==> src/rtl/mem_sequencer_if.sv <==
// Control bus between the sequencer and the accumulator datapath/memory arbiter.
// master = sequencer side, slave = datapath side.
interface mem_sequencer_if;
  logic [1:0] opcode;
  logic       ext_req;
  logic       en_mem;
  logic       en_ir;
  logic       en_op1;
  logic       en_op2;
  logic       en_io;
  logic       en_pc;
  logic [1:0] sel_mux;
  logic [1:0] sel_oper;
  logic       ext_gnt;

  modport master (
    input  opcode, ext_req,
    output en_mem, en_ir, en_op1, en_op2, en_io, en_pc, sel_mux, sel_oper, ext_gnt
  );

  modport slave (
    output opcode, ext_req,
    input  en_mem, en_ir, en_op1, en_op2, en_io, en_pc, sel_mux, sel_oper, ext_gnt
  );
endinterface

==> src/rtl/mem_sequencer.sv <==
// Moore control sequencer for the 14-bit accumulator datapath with memory-port arbitration.
// Optional single-step mode (PAUSE state, step_i input) enabled by SINGLE_STEP_EN.
module mem_sequencer #(
  parameter int unsigned EXT_MAX = 16,
  parameter int unsigned ICNT_W  = 16
) (
  input  logic              clk,
  input  logic              rst_n,
  input  logic              run_i,
`ifdef SINGLE_STEP_EN
  input  logic              step_i,
`endif
  mem_sequencer_if.master   seq_bus,
  output logic              busy_o,
  output logic              halted_o,
  output logic [ICNT_W-1:0] icount_o
);

  localparam int unsigned TenW = $clog2(EXT_MAX + 1);

  typedef enum logic [3:0] {
    StIdle,
    StFetch,
    StFetchW,
    StDecode,
    StLdA,
    StLdAW,
    StLdB,
    StLdBW,
    StExec,
    StHalt,
    StExt
`ifdef SINGLE_STEP_EN
    , StPause
`endif
  } state_e;

  state_e            state_q, state_d;
  state_e            tgt_q, tgt_d;
  state_e            bnd_tgt;
  logic [TenW-1:0]   ten_q, ten_d;
  logic              fair_q, fair_d;
  logic [ICNT_W-1:0] icnt_q, icnt_d;
  logic              bnd;
  logic              fair_eff;

`ifdef SINGLE_STEP_EN
  logic step_q;
  logic step_rise;

  assign step_rise = step_i & ~step_q;

  always_ff @(posedge clk or negedge rst_n) begin
    if (!rst_n) step_q <= 1'b0;
    else        step_q <= step_i;
  end
`endif

  always_ff @(posedge clk or negedge rst_n) begin
    if (!rst_n) begin
      state_q <= StIdle;
      tgt_q   <= StIdle;
      ten_q   <= '0;
      fair_q  <= 1'b0;
      icnt_q  <= '0;
    end else begin
      state_q <= state_d;
      tgt_q   <= tgt_d;
      ten_q   <= ten_d;
      fair_q  <= fair_d;
      icnt_q  <= icnt_d;
    end
  end

  always_comb begin
    state_d          = state_q;
    tgt_d            = tgt_q;
    ten_d            = ten_q;
    fair_d           = fair_q;
    icnt_d           = icnt_q;
    bnd              = 1'b0;
    bnd_tgt          = StFetch;
    fair_eff         = fair_q;
    seq_bus.en_mem   = 1'b0;
    seq_bus.en_ir    = 1'b0;
    seq_bus.en_op1   = 1'b0;
    seq_bus.en_op2   = 1'b0;
    seq_bus.en_io    = 1'b0;
    seq_bus.en_pc    = 1'b0;
    seq_bus.sel_mux  = 2'b00;
    seq_bus.sel_oper = 2'b00;
    seq_bus.ext_gnt  = 1'b0;
    halted_o         = 1'b0;
    busy_o           = 1'b0;

    unique case (state_q)
      StIdle: begin
        if (run_i) bnd = 1'b1;
      end
      StFetch: begin
        busy_o  = 1'b1;
        fair_d  = 1'b0;
        state_d = StFetchW;
      end
      StFetchW: begin
        busy_o        = 1'b1;
        seq_bus.en_ir = 1'b1;
        seq_bus.en_pc = 1'b1;
        state_d       = StDecode;
      end
      StDecode: begin
        busy_o = 1'b1;
        if (icnt_q != '1) icnt_d = icnt_q + 1'b1;
        if (seq_bus.opcode == 2'b11) begin
          bnd     = 1'b1;
          bnd_tgt = StHalt;
        end else begin
          state_d = StLdA;
        end
      end
      StLdA: begin
        busy_o          = 1'b1;
        seq_bus.sel_mux = 2'b01;
        state_d         = StLdAW;
      end
      StLdAW: begin
        busy_o          = 1'b1;
        seq_bus.sel_mux = 2'b01;
        if (seq_bus.opcode == 2'b10) begin
          seq_bus.en_io = 1'b1;
          bnd           = 1'b1;
        end else begin
          seq_bus.en_op1 = 1'b1;
          state_d        = StLdB;
        end
      end
      StLdB: begin
        busy_o          = 1'b1;
        seq_bus.sel_mux = 2'b10;
        state_d         = StLdBW;
      end
      StLdBW: begin
        busy_o          = 1'b1;
        seq_bus.sel_mux = 2'b10;
        seq_bus.en_op2  = 1'b1;
        state_d         = StExec;
      end
      StExec: begin
        busy_o           = 1'b1;
        seq_bus.sel_mux  = 2'b11;
        seq_bus.sel_oper = seq_bus.opcode;
        seq_bus.en_mem   = 1'b1;
        bnd              = 1'b1;
      end
      StHalt: begin
        halted_o = 1'b1;
        if (run_i) bnd = 1'b1;
      end
      StExt: begin
        seq_bus.ext_gnt = 1'b1;
        if (!seq_bus.ext_req) begin
          state_d = tgt_q;
          ten_d   = '0;
        end else if (ten_q == TenW'(EXT_MAX - 1)) begin
          // Tenure expired: revoke and block re-grant until an instruction fetches.
          state_d = tgt_q;
          ten_d   = '0;
          fair_d  = 1'b1;
        end else begin
          ten_d = ten_q + 1'b1;
        end
      end
`ifdef SINGLE_STEP_EN
      StPause: begin
        if (seq_bus.ext_req && !fair_q) begin
          state_d = StExt;
          tgt_d   = StPause;
        end else if (step_rise) begin
          state_d = StFetch;
        end
      end
`endif
      default: state_d = StIdle;
    endcase

    if (bnd) begin
`ifdef SINGLE_STEP_EN
      if (bnd_tgt == StFetch) bnd_tgt = StPause;
`endif
      // From IDLE/HALT there is no pending instruction, so fairness does not apply.
      if (state_q == StIdle || state_q == StHalt) begin
        fair_eff = 1'b0;
        fair_d   = 1'b0;
      end
      if (seq_bus.ext_req && !fair_eff) begin
        state_d = StExt;
        tgt_d   = bnd_tgt;
      end else begin
        state_d = bnd_tgt;
      end
    end
  end

  assign icount_o = icnt_q;

endmodule

==> src/flat_wrapper.sv <==
// flat-port wrapper written by rule: the top's interface ports become plain ports
module mem_sequencer_flat 
#(
  parameter int unsigned EXT_MAX = 16,
  parameter int unsigned ICNT_W  = 16
)
  (clk, rst_n, run_i, busy_o, halted_o, icount_o, seq_bus_opcode, seq_bus_ext_req, seq_bus_en_mem, seq_bus_en_ir, seq_bus_en_op1, seq_bus_en_op2, seq_bus_en_io, seq_bus_en_pc, seq_bus_sel_mux, seq_bus_sel_oper, seq_bus_ext_gnt);
  mem_sequencer_if seq_bus_i ();
  input  logic clk;
  input  logic rst_n;
  input  logic run_i;
  output logic busy_o;
  output logic halted_o;
  output logic [ICNT_W-1:0] icount_o;
  input wire logic [$bits(seq_bus_i.opcode)-1:0] seq_bus_opcode;
  input wire logic [$bits(seq_bus_i.ext_req)-1:0] seq_bus_ext_req;
  output wire logic [$bits(seq_bus_i.en_mem)-1:0] seq_bus_en_mem;
  output wire logic [$bits(seq_bus_i.en_ir)-1:0] seq_bus_en_ir;
  output wire logic [$bits(seq_bus_i.en_op1)-1:0] seq_bus_en_op1;
  output wire logic [$bits(seq_bus_i.en_op2)-1:0] seq_bus_en_op2;
  output wire logic [$bits(seq_bus_i.en_io)-1:0] seq_bus_en_io;
  output wire logic [$bits(seq_bus_i.en_pc)-1:0] seq_bus_en_pc;
  output wire logic [$bits(seq_bus_i.sel_mux)-1:0] seq_bus_sel_mux;
  output wire logic [$bits(seq_bus_i.sel_oper)-1:0] seq_bus_sel_oper;
  output wire logic [$bits(seq_bus_i.ext_gnt)-1:0] seq_bus_ext_gnt;
  assign seq_bus_i.opcode = seq_bus_opcode;
  assign seq_bus_i.ext_req = seq_bus_ext_req;
  assign seq_bus_en_mem = seq_bus_i.en_mem;
  assign seq_bus_en_ir = seq_bus_i.en_ir;
  assign seq_bus_en_op1 = seq_bus_i.en_op1;
  assign seq_bus_en_op2 = seq_bus_i.en_op2;
  assign seq_bus_en_io = seq_bus_i.en_io;
  assign seq_bus_en_pc = seq_bus_i.en_pc;
  assign seq_bus_sel_mux = seq_bus_i.sel_mux;
  assign seq_bus_sel_oper = seq_bus_i.sel_oper;
  assign seq_bus_ext_gnt = seq_bus_i.ext_gnt;
  mem_sequencer #(.EXT_MAX(EXT_MAX), .ICNT_W(ICNT_W)) u_core (.clk(clk), .rst_n(rst_n), .run_i(run_i), .seq_bus(seq_bus_i), .busy_o(busy_o), .halted_o(halted_o), .icount_o(icount_o));
endmodule
==> config.mk <==
export PLATFORM = ihp-sg13g2
export DESIGN_NAME = mem_sequencer_flat
export DESIGN_NICKNAME = d
export VERILOG_FILES = /design/src/rtl/mem_sequencer_if.sv /design/src/rtl/mem_sequencer.sv /design/src/flat_wrapper.sv
export SDC_FILE = /design/constraint.sdc
export NUM_CORES = 1
export LEC_CHECK = 0
export BUFFER_PORTS_ARGS = -buffer_cell sg13g2_buf_2
export CAP_MARGIN = 20
export CORE_UTILIZATION = 50
export CTS_CLUSTER_DIAMETER = 200
export DETAILED_ROUTE_END_ITERATION = 8
export PLACE_DENSITY = 0.71
export SYNTH_ARGS = -nofsm -noshare
export SYNTH_HDL_FRONTEND = slang
export SYNTH_SLANG_ARGS = --single-unit
==> constraint.sdc <==
create_clock -name clk -period 1.2 [get_ports clk]
set_clock_uncertainty 0.1 [all_clocks]
set_input_delay 0 -clock clk [delete_from_list [all_inputs] [get_ports clk]]
set_output_delay 0 -clock clk [all_outputs]
set_load 0.05 [all_outputs]
==> ihp-sg13g2_excerpts/config.mk <==
# Some lines of ihp-sg13g2/config.mk
# A value set with ?= is a default, which the design's own settings replace.
export DONT_USE_CELLS += \
sg13g2_lgcp_1 \
sg13g2_sighold \
sg13g2_slgcp_1 \
sg13g2_dfrbp_2
export CORE_MARGIN ?= 17.5
export PLACE_DENSITY ?= 0.65
export MIN_ROUTING_LAYER    ?= Metal2
export MAX_ROUTING_LAYER    ?= Metal5
==> ihp-sg13g2_excerpts/tech.lef <==
# Some lines of ihp-sg13g2/lef/sg13g2_tech.lef
LAYER Metal1
  TYPE ROUTING ;
  DIRECTION HORIZONTAL ;
  PITCH 0.42 ;
  WIDTH 0.16 ;
END Metal1
LAYER Metal2
  TYPE ROUTING ;
  DIRECTION VERTICAL ;
  PITCH 0.48 ;
  WIDTH 0.20 ;
END Metal2
LAYER Metal3
  TYPE ROUTING ;
  DIRECTION HORIZONTAL ;
  PITCH 0.42 ;
  WIDTH 0.20 ;
END Metal3
LAYER Metal4
  TYPE ROUTING ;
  DIRECTION VERTICAL ;
  PITCH 0.48 ;
  WIDTH 0.20 ;
END Metal4
LAYER Metal5
  TYPE ROUTING ;
  DIRECTION HORIZONTAL ;
  PITCH 0.42 ;
  WIDTH 0.20 ;
END Metal5
# Some lines of ihp-sg13g2/lef/sg13g2_stdcell.lef
SITE CoreSite
  CLASS CORE ;
  SIZE 0.48 BY 3.78 ;
END CoreSite
==> ihp-sg13g2_excerpts/setRC.tcl <==
# Some lines of ihp-sg13g2/setRC.tcl
# Resistance in kohm and capacitance in pF, per um of wire. Final timing uses extracted values instead.
set_layer_rc -layer Metal2 -resistance 2.53519E-03 -capacitance 1.69121E-04
set_layer_rc -layer Metal3 -resistance 1.54329E-03 -capacitance 1.82832E-04
set_layer_rc -layer Metal4 -resistance 6.31424E-04 -capacitance 1.66454E-04
set_layer_rc -layer Metal5 -resistance 6.84051E-04 -capacitance 8.57431E-05
set_wire_rc -signal -resistance 2.07259E-03 -capacitance 1.73072E-04
set_wire_rc -clock -resistance 2.48603E-03 -capacitance 1.44812E-04
==> ihp-sg13g2_excerpts/cells.lib <==
/* Parts of the Liberty data used for synthesis and timing (excerpt, values as in the source).
   Cells: for some kinds of gate, the type with the most instances after synthesis (run 1). Some
   cells of the worst setup path after layout (run 1) are included. Delay tables are given for some
   arcs of that path. Where several tables fit an arc's edges, the slowest sets its delay; tables
   that set no delay on this path are left out. Other cells, attributes and tables are omitted. */
/* ihp-sg13g2/lib/sg13g2_stdcell_typ_1p20V_25C.lib */
library (sg13g2_stdcell_typ_1p20V_25C) {
  delay_model : table_lookup;
  capacitive_load_unit (1,pf);
  leakage_power_unit : "1pW";
  time_unit : "1ns";
  voltage_unit : "1V";
  input_threshold_pct_fall : 50;
  input_threshold_pct_rise : 50;
  nom_temperature : 25;
  nom_voltage : 1.2;
  output_threshold_pct_fall : 50;
  output_threshold_pct_rise : 50;
  slew_lower_threshold_pct_fall : 20;
  slew_lower_threshold_pct_rise : 20;
  slew_upper_threshold_pct_fall : 80;
  slew_upper_threshold_pct_rise : 80;
  operating_conditions (sg13g2_stdcell_typ_1p20V_25C) {
    process : 1;
    temperature : 25;
    voltage : 1.2;
  }
  lu_table_template (TIMING_DELAY_7x7ds1) {
    variable_1 : input_net_transition;
    variable_2 : total_output_net_capacitance;
  }
  cell (sg13g2_dfrbpq_1) {
    area : 48.9888;
    cell_leakage_power : 510.516;
    pin (Q) {
      direction : "output";
      function : "IQ";
      max_capacitance : 0.3;
    }
    pin (CLK) {
      direction : "input";
      capacitance : 0.00276968;
    }
    pin (D) {
      direction : "input";
      capacitance : 0.00141962;
    }
    pin (RESET_B) {
      direction : "input";
      capacitance : 0.00508666;
    }
    ff (IQ,IQN) {
      clear : "RESET_B'";
      clocked_on : "CLK";
      next_state : "D";
    }
  }
  cell (sg13g2_mux2_1) {
    area : 18.144;
    pin (X) {
      direction : "output";
      function : "(!S*A0)+(S*A1)";
      max_capacitance : 0.3;
      timing () {
        related_pin : "S";
        timing_sense : negative_unate;
        timing_type : combinational;
        when : "(A0 * !A1)";
        cell_fall (TIMING_DELAY_7x7ds1) {
          index_1 ("0.0186, 0.0966, 0.174, 0.3294, 0.6408, 1.263, 2.5074");
          index_2 ("0.001, 0.0234, 0.039, 0.0648, 0.108, 0.18, 0.3");
          values ( \
            "0.138607, 0.204684, 0.240811, 0.299048, 0.395457, 0.555442, 0.821987", \
            "0.171992, 0.237997, 0.274246, 0.332492, 0.428918, 0.58914, 0.855724", \
            "0.193266, 0.259153, 0.295551, 0.353757, 0.450214, 0.610351, 0.876965", \
            "0.223782, 0.289763, 0.326061, 0.384371, 0.480781, 0.640974, 0.90745", \
            "0.268417, 0.334422, 0.370815, 0.429111, 0.525507, 0.685743, 0.952196", \
            "0.330238, 0.396961, 0.433315, 0.491585, 0.588106, 0.748273, 1.01484", \
            "0.412935, 0.481315, 0.517845, 0.576458, 0.672935, 0.833431, 1.0999" \
          );
        }
      }
    }
    pin (A0) {
      direction : "input";
      capacitance : 0.00278055;
    }
    pin (A1) {
      direction : "input";
      capacitance : 0.00288461;
    }
    pin (S) {
      direction : "input";
      capacitance : 0.00505031;
    }
  }
  cell (sg13g2_nand2_1) {
    area : 7.2576;
    cell_leakage_power : 81.2456;
    pin (Y) {
      direction : "output";
      function : "!(A*B)";
      max_capacitance : 0.3;
    }
    pin (A) {
      direction : "input";
      capacitance : 0.00288593;
    }
    pin (B) {
      direction : "input";
      capacitance : 0.00297812;
    }
  }
  cell (sg13g2_nor2_1) {
    area : 7.2576;
    cell_leakage_power : 82.9235;
    pin (Y) {
      direction : "output";
      function : "!(A+B)";
      max_capacitance : 0.3;
    }
    pin (A) {
      direction : "input";
      capacitance : 0.00304068;
    }
    pin (B) {
      direction : "input";
      capacitance : 0.00291906;
    }
  }
  cell (sg13g2_nor2_2) {
    area : 10.8864;
    pin (Y) {
      direction : "output";
      function : "!(A+B)";
      max_capacitance : 0.3;
      timing () {
        related_pin : "B";
        timing_sense : negative_unate;
        timing_type : combinational;
        cell_rise (TIMING_DELAY_7x7ds1) {
          index_1 ("0.0186, 0.0966, 0.174, 0.3294, 0.6408, 1.263, 2.5074");
          index_2 ("0.001, 0.0234, 0.039, 0.0648, 0.108, 0.18, 0.3");
          values ( \
            "0.0310609, 0.0993172, 0.144975, 0.219761, 0.344584, 0.552478, 0.899323", \
            "0.0515849, 0.133242, 0.179925, 0.255235, 0.380412, 0.588677, 0.935714", \
            "0.062146, 0.161613, 0.212425, 0.289809, 0.415365, 0.623506, 0.970105", \
            "0.0767924, 0.204997, 0.266687, 0.354271, 0.486423, 0.696637, 1.04305", \
            "0.0960221, 0.26652, 0.346924, 0.456857, 0.612191, 0.839146, 1.19266", \
            "0.121341, 0.34647, 0.454533, 0.599503, 0.797765, 1.07213, 1.46405", \
            "0.153764, 0.45101, 0.594452, 0.790402, 1.05603, 1.41106, 1.90204" \
          );
        }
      }
    }
    pin (A) {
      direction : "input";
      capacitance : 0.00580332;
    }
    pin (B) {
      direction : "input";
      capacitance : 0.00560432;
    }
  }
  cell (sg13g2_or3_1) {
    area : 12.7008;
    pin (X) {
      direction : "output";
      function : "(A+B+C)";
      max_capacitance : 0.3;
      timing () {
        related_pin : "A";
        timing_sense : positive_unate;
        timing_type : combinational;
        cell_fall (TIMING_DELAY_7x7ds1) {
          index_1 ("0.0186, 0.0966, 0.174, 0.3294, 0.6408, 1.263, 2.5074");
          index_2 ("0.001, 0.0234, 0.039, 0.0648, 0.108, 0.18, 0.3");
          values ( \
            "0.132965, 0.207909, 0.245782, 0.305111, 0.401713, 0.561634, 0.828192", \
            "0.159973, 0.235072, 0.273302, 0.332383, 0.429097, 0.589222, 0.855583", \
            "0.178827, 0.255109, 0.293378, 0.352727, 0.449475, 0.60967, 0.876495", \
            "0.206622, 0.286128, 0.324857, 0.384753, 0.481679, 0.642128, 0.908467", \
            "0.24427, 0.330144, 0.37013, 0.430836, 0.528326, 0.689079, 0.955634", \
            "0.289258, 0.387902, 0.430569, 0.492616, 0.591322, 0.751431, 1.01868", \
            "0.342983, 0.462711, 0.511699, 0.57969, 0.682165, 0.843963, 1.11106" \
          );
        }
      }
    }
    pin (A) {
      direction : "input";
      capacitance : 0.00259423;
    }
    pin (B) {
      direction : "input";
      capacitance : 0.00252763;
    }
    pin (C) {
      direction : "input";
      capacitance : 0.00240308;
    }
  }
}
; ---- Use of the excerpt's cells after synthesis (run 1)
[synth_cells_by_type]
columns = cell, n, total_area_um2
row1 = dfrbpq_1, 28, 1371.7
row2 = nor2_1, 18, 130.6
row3 = nand2_1, 14, 101.6
row4 = mux2_1, 4, 72.6
row5 = nor2_2, 2, 21.8
row6 = or3_1, 1, 12.7
row7 = types not in the excerpt (23), 111, 1117.5
row8 = total, 178, 2828.5

; ---- Slew, load and delay along the final worst setup path (run 1)
; Extracted parasitics: loads include the wires, and delays are computed at the effective capacitance, not at the whole load.
[layout_path_start]
path_kind = flip-flop to flip-flop
launch_clk_at_ns = 0.1927
[layout_path_arcs]
columns = cell, arc, edges, input_wire_delay_ns, input_transition_ns, fanout, output_load_pF, arc_delay_ns
row1 = dfrbpq_2, CLK->Q, rise->rise, 0.0000, 0.0512, 4, 0.0202, 0.2132
row2 = nor2b_2, B_N->Y, rise->rise, 0.0001, 0.0533, 5, 0.0206, 0.1533
row3 = nand3_1, B->Y, rise->fall, 0.0002, 0.1049, 3, 0.0156, 0.1760
row4 = or3_1, A->X, fall->fall, 0.0002, 0.1524, 2, 0.0112, 0.2080
row5 = nor2_2, B->Y, fall->rise, 0.0002, 0.0589, 2, 0.0096, 0.0704
row6 = mux2_1, S->X, rise->fall, 0.0001, 0.0705, 1, 0.0032, 0.1673
[layout_capture]
arrival_time_ns = 1.1817
required_time_ns = 1.1782
slack_ns = -0.0035

==> impl_metrics.tcl, run 1 <==
set metrics [dict create \
    startpoint "u_core.state_q[1]" \
    tapcell.inserted 0 \
    worstSetupStartpointType "flop" \
    slew_headroom 0.905 \
    diodes 0 \
    power.leakage_nw 123 \
    cts_tree "done" \
    violations "negative setup slack" \
    grt_pass1_wl_mm 9.21 \
    cts_buffers 5 \
    synthesis.area_um2 2830 \
    dp_hpwl_mm 4.46 \
    cts_buffer_depth 2 \
    dr_total_vias 1538 \
    fin_crit_ps 1200 \
    fmax_ghz 0.831 \
    crit_required_ps 1180 \
    nets 272 \
    syn_inst 178 \
    p_per_area_nw_per_um2 967 \
    wl_metal4_um 337 \
    cts_root_buffer "buf_4" \
    dp.cells 234 \
    wl_metal2_mm 3.51 \
    pin_count 35 \
    critPathMaxStageDelay_ps 210 \
    hp-class "in2reg" \
    area_growth_pct 36.8 \
    cp_max_fo 5 \
    htreeDepth 2 \
    start_util 0.526 \
    post-route-period-util 1.00 \
    synth_seq_area_share 0.485 \
    drt-pass1-iter-count 4 \
    antenna_found_initial 0 \
    place_congestion 0.468 \
    cts.sinks 28 \
    rr_worst_depth 5 \
    arrival_ps 1180 \
    multiInputGateArea_um2 1470 \
    slew_viol_final 0 \
    coreArea_um2 5380 \
    post-route-util 0.719 \
    crit_chain "nor2b_2 > nand3_1 > or3_1 > nor2_2 > mux2_1" \
    endpoint_kind "flop" \
    seq_area_um2 1400 \
    drc 0 \
    dieHeight_um 110 \
    rsz0062_at_grt "yes" \
    syn_nets 184 \
    setup_ws_ps -3.49 \
    crit_path_end "u_core.icount_o[14]" \
    outcome "complete, but fails checks" \
    grt_max_degree 9 \
    overflow 0 \
    ys_types 29 \
    wl_mm 6.08 \
    rows 19 \
    clk_latency_ps 200 \
    cp_slowest_cell "dfrbpq_2" \
    maxCapViolCount 0 \
    ys_warn_count 1 \
    fin_cells 267 \
    dp_slack_ps 2.90 \
    peakVddDrop_mv 16.6 \
    regToRegSetupSlack_ps -3 \
    r2r-start "u_core.state_q[1]" \
    fill_cells 243 \
    drive_gt1_frac 0.360 \
    drt_iter0_drc 86 \
    r2r_end "u_core.icount_o[14]" \
    dieWidth_um 110 \
    ant_nets 0 \
    crit_type "reg2reg" \
    die_area_um2 12100 \
    grt_pass1_vias 1492 \
    top_layer "Metal5" \
    ys_ff_latch 28 \
    io_buffers 34 \
    worst_slew_pin_slew_ps 239 \
    drv_fanout 0 \
    hold_viol_final 0 \
    synth_ff_type "dfrbpq_1" \
    wl_metal3_mm 2.21 \
    track_usage 0.0659 \
    avgRoutedWirePerCell_um 22.8 \
    syn_area_per_cell_um2 15.9 \
    clk_pin_slew_ps 60 \
    finalSetupViolCount 1 \
    vias_per_cell 5.76 \
]
[critical path: cells and delay by family, from the launching register on]
family	cells	cell delay, ps
muxes	1	170
DFF	1	210
and+or+nand+nor	4	610
[sequential cells by signal (all words and copies together), names as in the netlist]
register / count
u_core.tgt_q: 2
u_core.fair_q: 1
u_core.icount_o: 16
u_core.state_q: 4
u_core.ten_q: 5
[logic make-up (layout without fill, tap and decap cells)]
kind of cell / after synthesis / count (layout) / share of synthesized area
simple gates: 87 / 87 / 0.283
compound gates: 33 / 33 / 0.119
xor+xnor: 10 / 10 / 0.0513
mux: 4 / 4 / 0.0257
buf+inv: 16 / 105 / 0.0366
flops: 28 / 28 / 0.485
[per-layer routing]
layer | global-route usage | up-vias
Metal3 | 0.0881 | 66
Metal5 | 0 | -
Metal2 | 0.188 | 665
Metal1 | - | 805
Metal4 | 0.000792 | 2
[metrics by stage]
stage	TNS, ps	total power [mW]	hold slack [ps]	cell area (µm²)
CTS	-1.86	3.47	8.72	3540
global placement	0	2.98	134	3330
finish	-3.49	3.74	12.9	3870
global route	-459	3.93	11.5	3870
detailed placement	0	3.03	148	3330
floorplan	-3.64	2.58	-2.99	2860
[cells in the final DEF, fill, tap and decap left out, types with 6 or more instances in the layout]
cell and n:
a21o_1 8, a21oi_1 11, and2_1 6, buf_1 39, buf_2 35, buf_4 13, dfrbpq_1 11, dfrbpq_2 17
inv_1 9, nand2_1 13, nand3_1 6, nor2_1 14, nor2_2 6, nor3_2 6, o21ai_1 9, xnor2_1 7
[worst min path at each step]
| stage | startpoint | end | slack, ps | depth (start not counted) |
|---|---|---|---|---|
| 4_1_cts | seq_bus_opcode[1] | u_core.tgt_q[3] | 9 | 3 |
| 6_report | seq_bus_opcode[1] | u_core.tgt_q[3] | 10 | 3 |
| 3_5_place_dp | rst_n | u_core.icount_o[11] | 150 | 1 |
| 3_3_place_gp | seq_bus_ext_req | u_core.ten_q[1] | 130 | 2 |
| 2_1_floorplan | rst_n | u_core.fair_q | -3 | 0 |
| 5_1_grt | seq_bus_opcode[1] | u_core.tgt_q[3] | 10 | 3 |
[where the power goes]
part | internal (mW) | switching (mW)
clock network | 0.182 | 0.197
logic | 0.747 | 0.986
registers | 1.52 | 0.105
[timing repair]
item / CTS / global route
hold endpoints to repair: 10 / 0
hold buffers: 3 / 0
pin swaps: 6 / 19
setup buffers: 4 / 18
endpoints found under the setup margin: 9 / 28
resized for setup: 9 / 39
[cells in the mapped netlist (4+ instances only)]
master / n / area [µm²]
nand2b_1: 4 / 36.3
mux2_1: 4 / 72.6
xnor2_1: 7 / 102
and3_1: 5 / 63.5
a21oi_1: 12 / 109
a22oi_1: 4 / 43.4
dfrbpq_1: 28 / 1370
nand2_1: 14 / 102
nor4_1: 4 / 43.5
a21o_1: 8 / 102
nor3_1: 9 / 81.6
nor2_1: 18 / 131
nor2b_1: 4 / 36.3
or2_1: 4 / 36.3
inv_1: 10 / 54.4
nand3_1: 6 / 54.4
o21ai_1: 9 / 81.6
and2_1: 7 / 63.5
[area by class of cell]
type	instances	area share
inverter	11	0.0174
multi-input combinational	134	0.379
sequential	28	0.363
timing repair buffer	86	0.217
clock buffer	8	0.0244
(Power assumes the default switching activity.)
==> run 2: changes to the inputs <==
--- a/config.mk
+++ b/config.mk
@@ -7,10 +7,13 @@
 export LEC_CHECK = 0
 export BUFFER_PORTS_ARGS = -buffer_cell sg13g2_buf_2
 export CAP_MARGIN = 20
-export CORE_UTILIZATION = 50
+export CELL_PAD_IN_SITES_DETAIL_PLACEMENT = 0
+export CELL_PAD_IN_SITES_GLOBAL_PLACEMENT = 1
+export CORE_UTILIZATION = 43
 export CTS_CLUSTER_DIAMETER = 200
 export DETAILED_ROUTE_END_ITERATION = 8
-export PLACE_DENSITY = 0.71
+export PLACE_DENSITY = 0.77
+export SKIP_CTS_REPAIR_TIMING = 1
 export SYNTH_ARGS = -nofsm -noshare
 export SYNTH_HDL_FRONTEND = slang
 export SYNTH_SLANG_ARGS = --single-unit
==> run 2 against run 1 <==
Against the previous run: the run still ends with negative setup slack unresolved; flip-flop and latch count unchanged; hold slack improved by 9.6 ps; cell count decreased by 1.9%; count of clock-buffer cells in the layout unchanged; routed wire length decreased by 3.8%; fmax decreased by 1.2%; critical endpoint unchanged; largest power group unchanged.
==> impl_metrics.tcl, run 2 (synthesis results as in run 1) <==
set metrics [dict create \
    outcome "complete, but fails checks" \
    violations "negative setup slack" \
    grt_pass1_vias 1450 \
    clk_latency_ps 200 \
    die_area_um2 13500 \
    arrival_ps 1210 \
    crit_chain "and4_1 > nand3_1 > or3_1 > nor2_2 > mux2_1" \
    cp_max_fo 4 \
    wl_metal2_mm 3.33 \
    final_common_cell "buf_1" \
    p_sw_frac 0.344 \
    crit_type "reg2reg" \
    peakVddDrop_mv 15.1 \
    post-route-period-util 1.02 \
    p_switching_mw 1.26 \
    setup_ws_ps -18.3 \
    finalSetupViolCount 2 \
    endpoint_kind "flop" \
    power.leakage_nw 184 \
    area_growth_pct 34.1 \
    drv_fanout 0 \
    dieHeight_um 116 \
    dp_hpwl_mm 4.26 \
    overflow 0 \
    cp.depth 5 \
    grt_pass1_wl_mm 8.74 \
    largest_reg_flops 16 \
    p_total_mw 3.68 \
    track_usage 0.0558 \
    dr_total_vias 1529 \
    drc 0 \
    cts.sinks 28 \
    wl_metal4_um 142 \
    fmax_ghz 0.821 \
    clk_pin_slew_ps 50 \
    hp-class "in2reg" \
    rr_worst_depth 5 \
    regToRegSetupSlack_ps -20 \
    whs_ps 22.5 \
    maxCapViolCount 0 \
    fill_cells 362 \
    cts_tree "done" \
    fin_crit_ps 1220 \
    internal-power_mw 2.41 \
    design_area_um2 3790 \
    r2r-start "u_core.icount_o[2]" \
    drive_gt1_frac 0.340 \
    wl_mm 5.84 \
    rsz0062_at_grt "yes" \
    dieWidth_um 116 \
    io_buffers 34 \
    coreArea_um2 6400 \
    p_clk_frac 0.102 \
    cts_root_buffer "buf_4" \
    fin_cells 262 \
    dp_slack_ps -38.3 \
    dpl_cell_area_um2 3290 \
    rows 21 \
    nets 267 \
    place_congestion 0.492 \
    start_util 0.442 \
    hold_viol_final 0 \
    vias_per_cell 5.84 \
    dp.cells 229 \
    p_comb_frac 0.452 \
    antenna_found_initial 0 \
    cts_buffer_depth 2 \
    final.setup.tns_ps -32.1 \
    r2r_end "u_core.icount_o[14]" \
    cts_buffers 5 \
    worst_slew_pin_slew_ps 255 \
    avgRoutedWirePerCell_um 22.3 \
    p_per_area_nw_per_um2 969 \
    htreeDepth 2 \
    pwr-share-seq 0.446 \
    final_cell_mix "buf_1, buf_2, dfrbpq_2" \
    startpoint "u_core.icount_o[2]" \
    critPathMaxStageDelay_ps 210 \
    post-route-util 0.592 \
    slew_viol_final 0 \
    drt_iter0_drc 63 \
    worstSetupStartpointType "flop" \
    slew_headroom 0.898 \
    cp_top_family "simple AND/OR/NAND/NOR gates" \
    critPathBufInv 0 \
    grt_max_degree 9 \
    drt-pass1-iter-count 4 \
    diodes 0 \
    cp_slowest_cell "dfrbpq_2" \
    pin_count 35 \
    wl_metal3_mm 2.36 \
    crit_path_end "u_core.icount_o[14]" \
    crit_required_ps 1190 \
    ant_nets 0 \
    tapcell.inserted 0 \
]
run 2: cell type report:
| type | instances | area, µm² | share of cell area |
|---|---|---|---|
| timing repair buffer | 81 | 786 | 0.207 |
| multi-input combinational | 134 | 1440 | 0.381 |
| clock buffer | 8 | 94.3 | 0.0249 |
| sequential | 28 | 1400 | 0.370 |
| inverter | 11 | 63.5 | 0.0167 |
run 2: power by group through the flow:
stage	registers (mW)	clock network (mW)	logic (mW)
detailed placement	1.64	0	1.34
CTS	1.62	0.388	1.36
global placement	1.63	0	1.34
finish	1.64	0.375	1.66
floorplan	1.74	0	0.837
global route	1.66	0.420	1.80
run 2: layer usage:
metal	global-route usage	vias up	share of wire
Metal1	-	795	-
Metal2	0.147	687	0.57
Metal3	0.0848	43	0.40
Metal4	0	4	0.024
Metal5	0	-	0.0010
run 2: worst min path at each step:
stage,to,startpoint,cells past startpoint,slack [ps]
floorplan,u_core.fair_q,rst_n,0,-3
global placement,u_core.ten_q[1],seq_bus_ext_req,2,140
detailed placement,u_core.ten_q[1],seq_bus_ext_req,2,140
CTS,u_core.ten_q[1],seq_bus_ext_req,2,-70
global route,u_core.tgt_q[3],seq_bus_opcode[0],3,30
finish,u_core.tgt_q[3],seq_bus_opcode[0],3,20
run 2: tightest hold or removal path: cells and delay by family:
| kind | cells | cell delay [ps] |
|---|---|---|
| buffers and inverters | 1 | 90 |
| multiplexers | 1 | 100 |
| AND/OR/NAND/NOR | 1 | 90 |
==> run 3: changes to the inputs <==
--- a/config.mk
+++ b/config.mk
@@ -13,6 +13,7 @@
 export CTS_CLUSTER_DIAMETER = 200
 export DETAILED_ROUTE_END_ITERATION = 8
 export PLACE_DENSITY = 0.77
+export RECOVER_POWER = 25
 export SKIP_CTS_REPAIR_TIMING = 1
 export SYNTH_ARGS = -nofsm -noshare
 export SYNTH_HDL_FRONTEND = slang
==> run 3 against run 2 <==
Against the previous run: the run still ends with negative setup slack unresolved; flip-flop and latch count unchanged; hold slack hardly changed; non-clock buffer count unchanged; largest cell class unchanged; highest routed layer unchanged.
==> impl_metrics.tcl, run 3 (synthesis results as in run 1) <==
set metrics [dict create \
    vias_per_cell 5.85 \
    hp-class "in2reg" \
    antenna_found_initial 0 \
    dp_hpwl_mm 4.26 \
    fmax_ghz 0.821 \
    post-route-util 0.590 \
    crit_type "reg2reg" \
    rsz0062_at_grt "yes" \
    cp.depth 5 \
    cts_buffer_depth 2 \
    crit_required_ps 1190 \
    whs_ps 22.5 \
    power.leakage_nw 184 \
    use_metal2 0.147 \
    critPathMaxStageDelay_ps 210 \
    start_util 0.442 \
    grt_pass1_wl_mm 8.74 \
    endpoint_kind "flop" \
    clk_pin_slew_ps 50 \
    finalSetupViolCount 2 \
    regToRegSetupSlack_ps -20 \
    drt-pass1-iter-count 4 \
    cts_tree "done" \
    cts.sinks 28 \
    slew_headroom 0.898 \
    final.setup.tns_ps -28.0 \
    dpl_cell_area_um2 3290 \
    drc 0 \
    holdPathStages 3 \
    rr_worst_depth 5 \
    dieHeight_um 116 \
    io_buffers 34 \
    dp_slack_ps -38.3 \
    hold_path_end "u_core.tgt_q[3]" \
    use_metal3 0.0848 \
    place_congestion 0.492 \
    ant_nets 0 \
    crit_chain "and4_1 > nand3_1 > or3_1 > nor2_2 > mux2_1" \
    drv_fanout 0 \
    peakVddDrop_mv 15.1 \
    fin_cells 262 \
    p_per_area_nw_per_um2 972 \
    dieWidth_um 116 \
    diodes 0 \
    grt_max_degree 9 \
    coreArea_um2 6400 \
    fin_crit_ps 1220 \
    overflow 0 \
    drive_gt1_frac 0.309 \
    wl_mm 5.83 \
    dp.cells 229 \
    design_area_um2 3780 \
    largest_reg_flops 16 \
    cp_slowest_cell "dfrbpq_2" \
    track_usage 0.0558 \
    dr_total_vias 1534 \
    arrival_ps 1210 \
    tapcell.inserted 0 \
    final_cell_mix "buf_1, buf_2, dfrbpq_2" \
    cts_root_buffer "buf_4" \
    htreeDepth 2 \
    worstSetupStartpointType "flop" \
    worst_slew_pin_slew_ps 255 \
    clk_latency_ps 200 \
    pin_count 35 \
    r2r_end "u_core.icount_o[14]" \
    drt_iter0_drc 66 \
    avgRoutedWirePerCell_um 22.3 \
    r2r-start "u_core.icount_o[2]" \
    final_common_cell "buf_1" \
    maxCapViolCount 0 \
    grt_pass1_vias 1450 \
    die_area_um2 13500 \
    nets 267 \
    cp_top_family "simple AND/OR/NAND/NOR gates" \
    busiest_layer "Metal2" \
    cts_buffers 5 \
    rows 21 \
    critPathBufInv 0 \
    min_from "seq_bus_opcode[0]" \
    violations "negative setup slack" \
    grt_use_metal4 0 \
    hold_viol_final 0 \
    slew_viol_final 0 \
    outcome "complete, but fails checks" \
    setup_ws_ps -18.3 \
    post-route-period-util 1.02 \
    p_total_mw 3.67 \
    area_growth_pct 33.5 \
    cp_max_fo 4 \
]
[run 3: cell count changes in the layout (fill, tap and decap cells not counted)]
cell / previous run / this run
buf_1: 36 / 44
buf_2: 34 / 26
[run 3: report_power, final]
group	total, mW	switching (mW)	internal [mW]
clock network	0.375	0.192	0.182
registers	1.64	0.109	1.53
logic	1.66	0.962	0.698
total	3.67	1.26	2.41
[run 3: worst max path at each step]
stage	start	endpoint	slack, ps
floorplan	u_core.icount_o[2]	u_core.icount_o[14]	-4
finish	u_core.icount_o[2]	u_core.icount_o[14]	-20
CTS	u_core.state_q[2]	seq_bus_sel_oper[1]	-70
global route	u_core.icount_o[2]	u_core.icount_o[14]	-90
detailed placement	u_core.state_q[3]	u_core.tgt_q[3]	-40
global placement	u_core.state_q[3]	u_core.tgt_q[3]	-30
[run 3: routing by layer]
layer / wire length (µm) / up-vias
Metal3: 2360 / 43
Metal5: 6 / -
Metal2: 3320 / 692
Metal1: - / 795
Metal4: 142 / 4
[run 3: worst register-to-register path: cells and delay by family, from the launching register on]
kind	cells	stage delay, ps
and+or+nand+nor	4	630
DFF	1	210
muxes	1	170
[run 3: cell type report]
| cell class | instances | area, µm² |
|---|---|---|
| fill | 361 | 2620 |
| multi-input combinational | 134 | 1440 |
| sequential | 28 | 1400 |
| timing repair buffer | 81 | 771 |
| clock buffer | 8 | 94.3 |
| inverter | 11 | 63.5 |
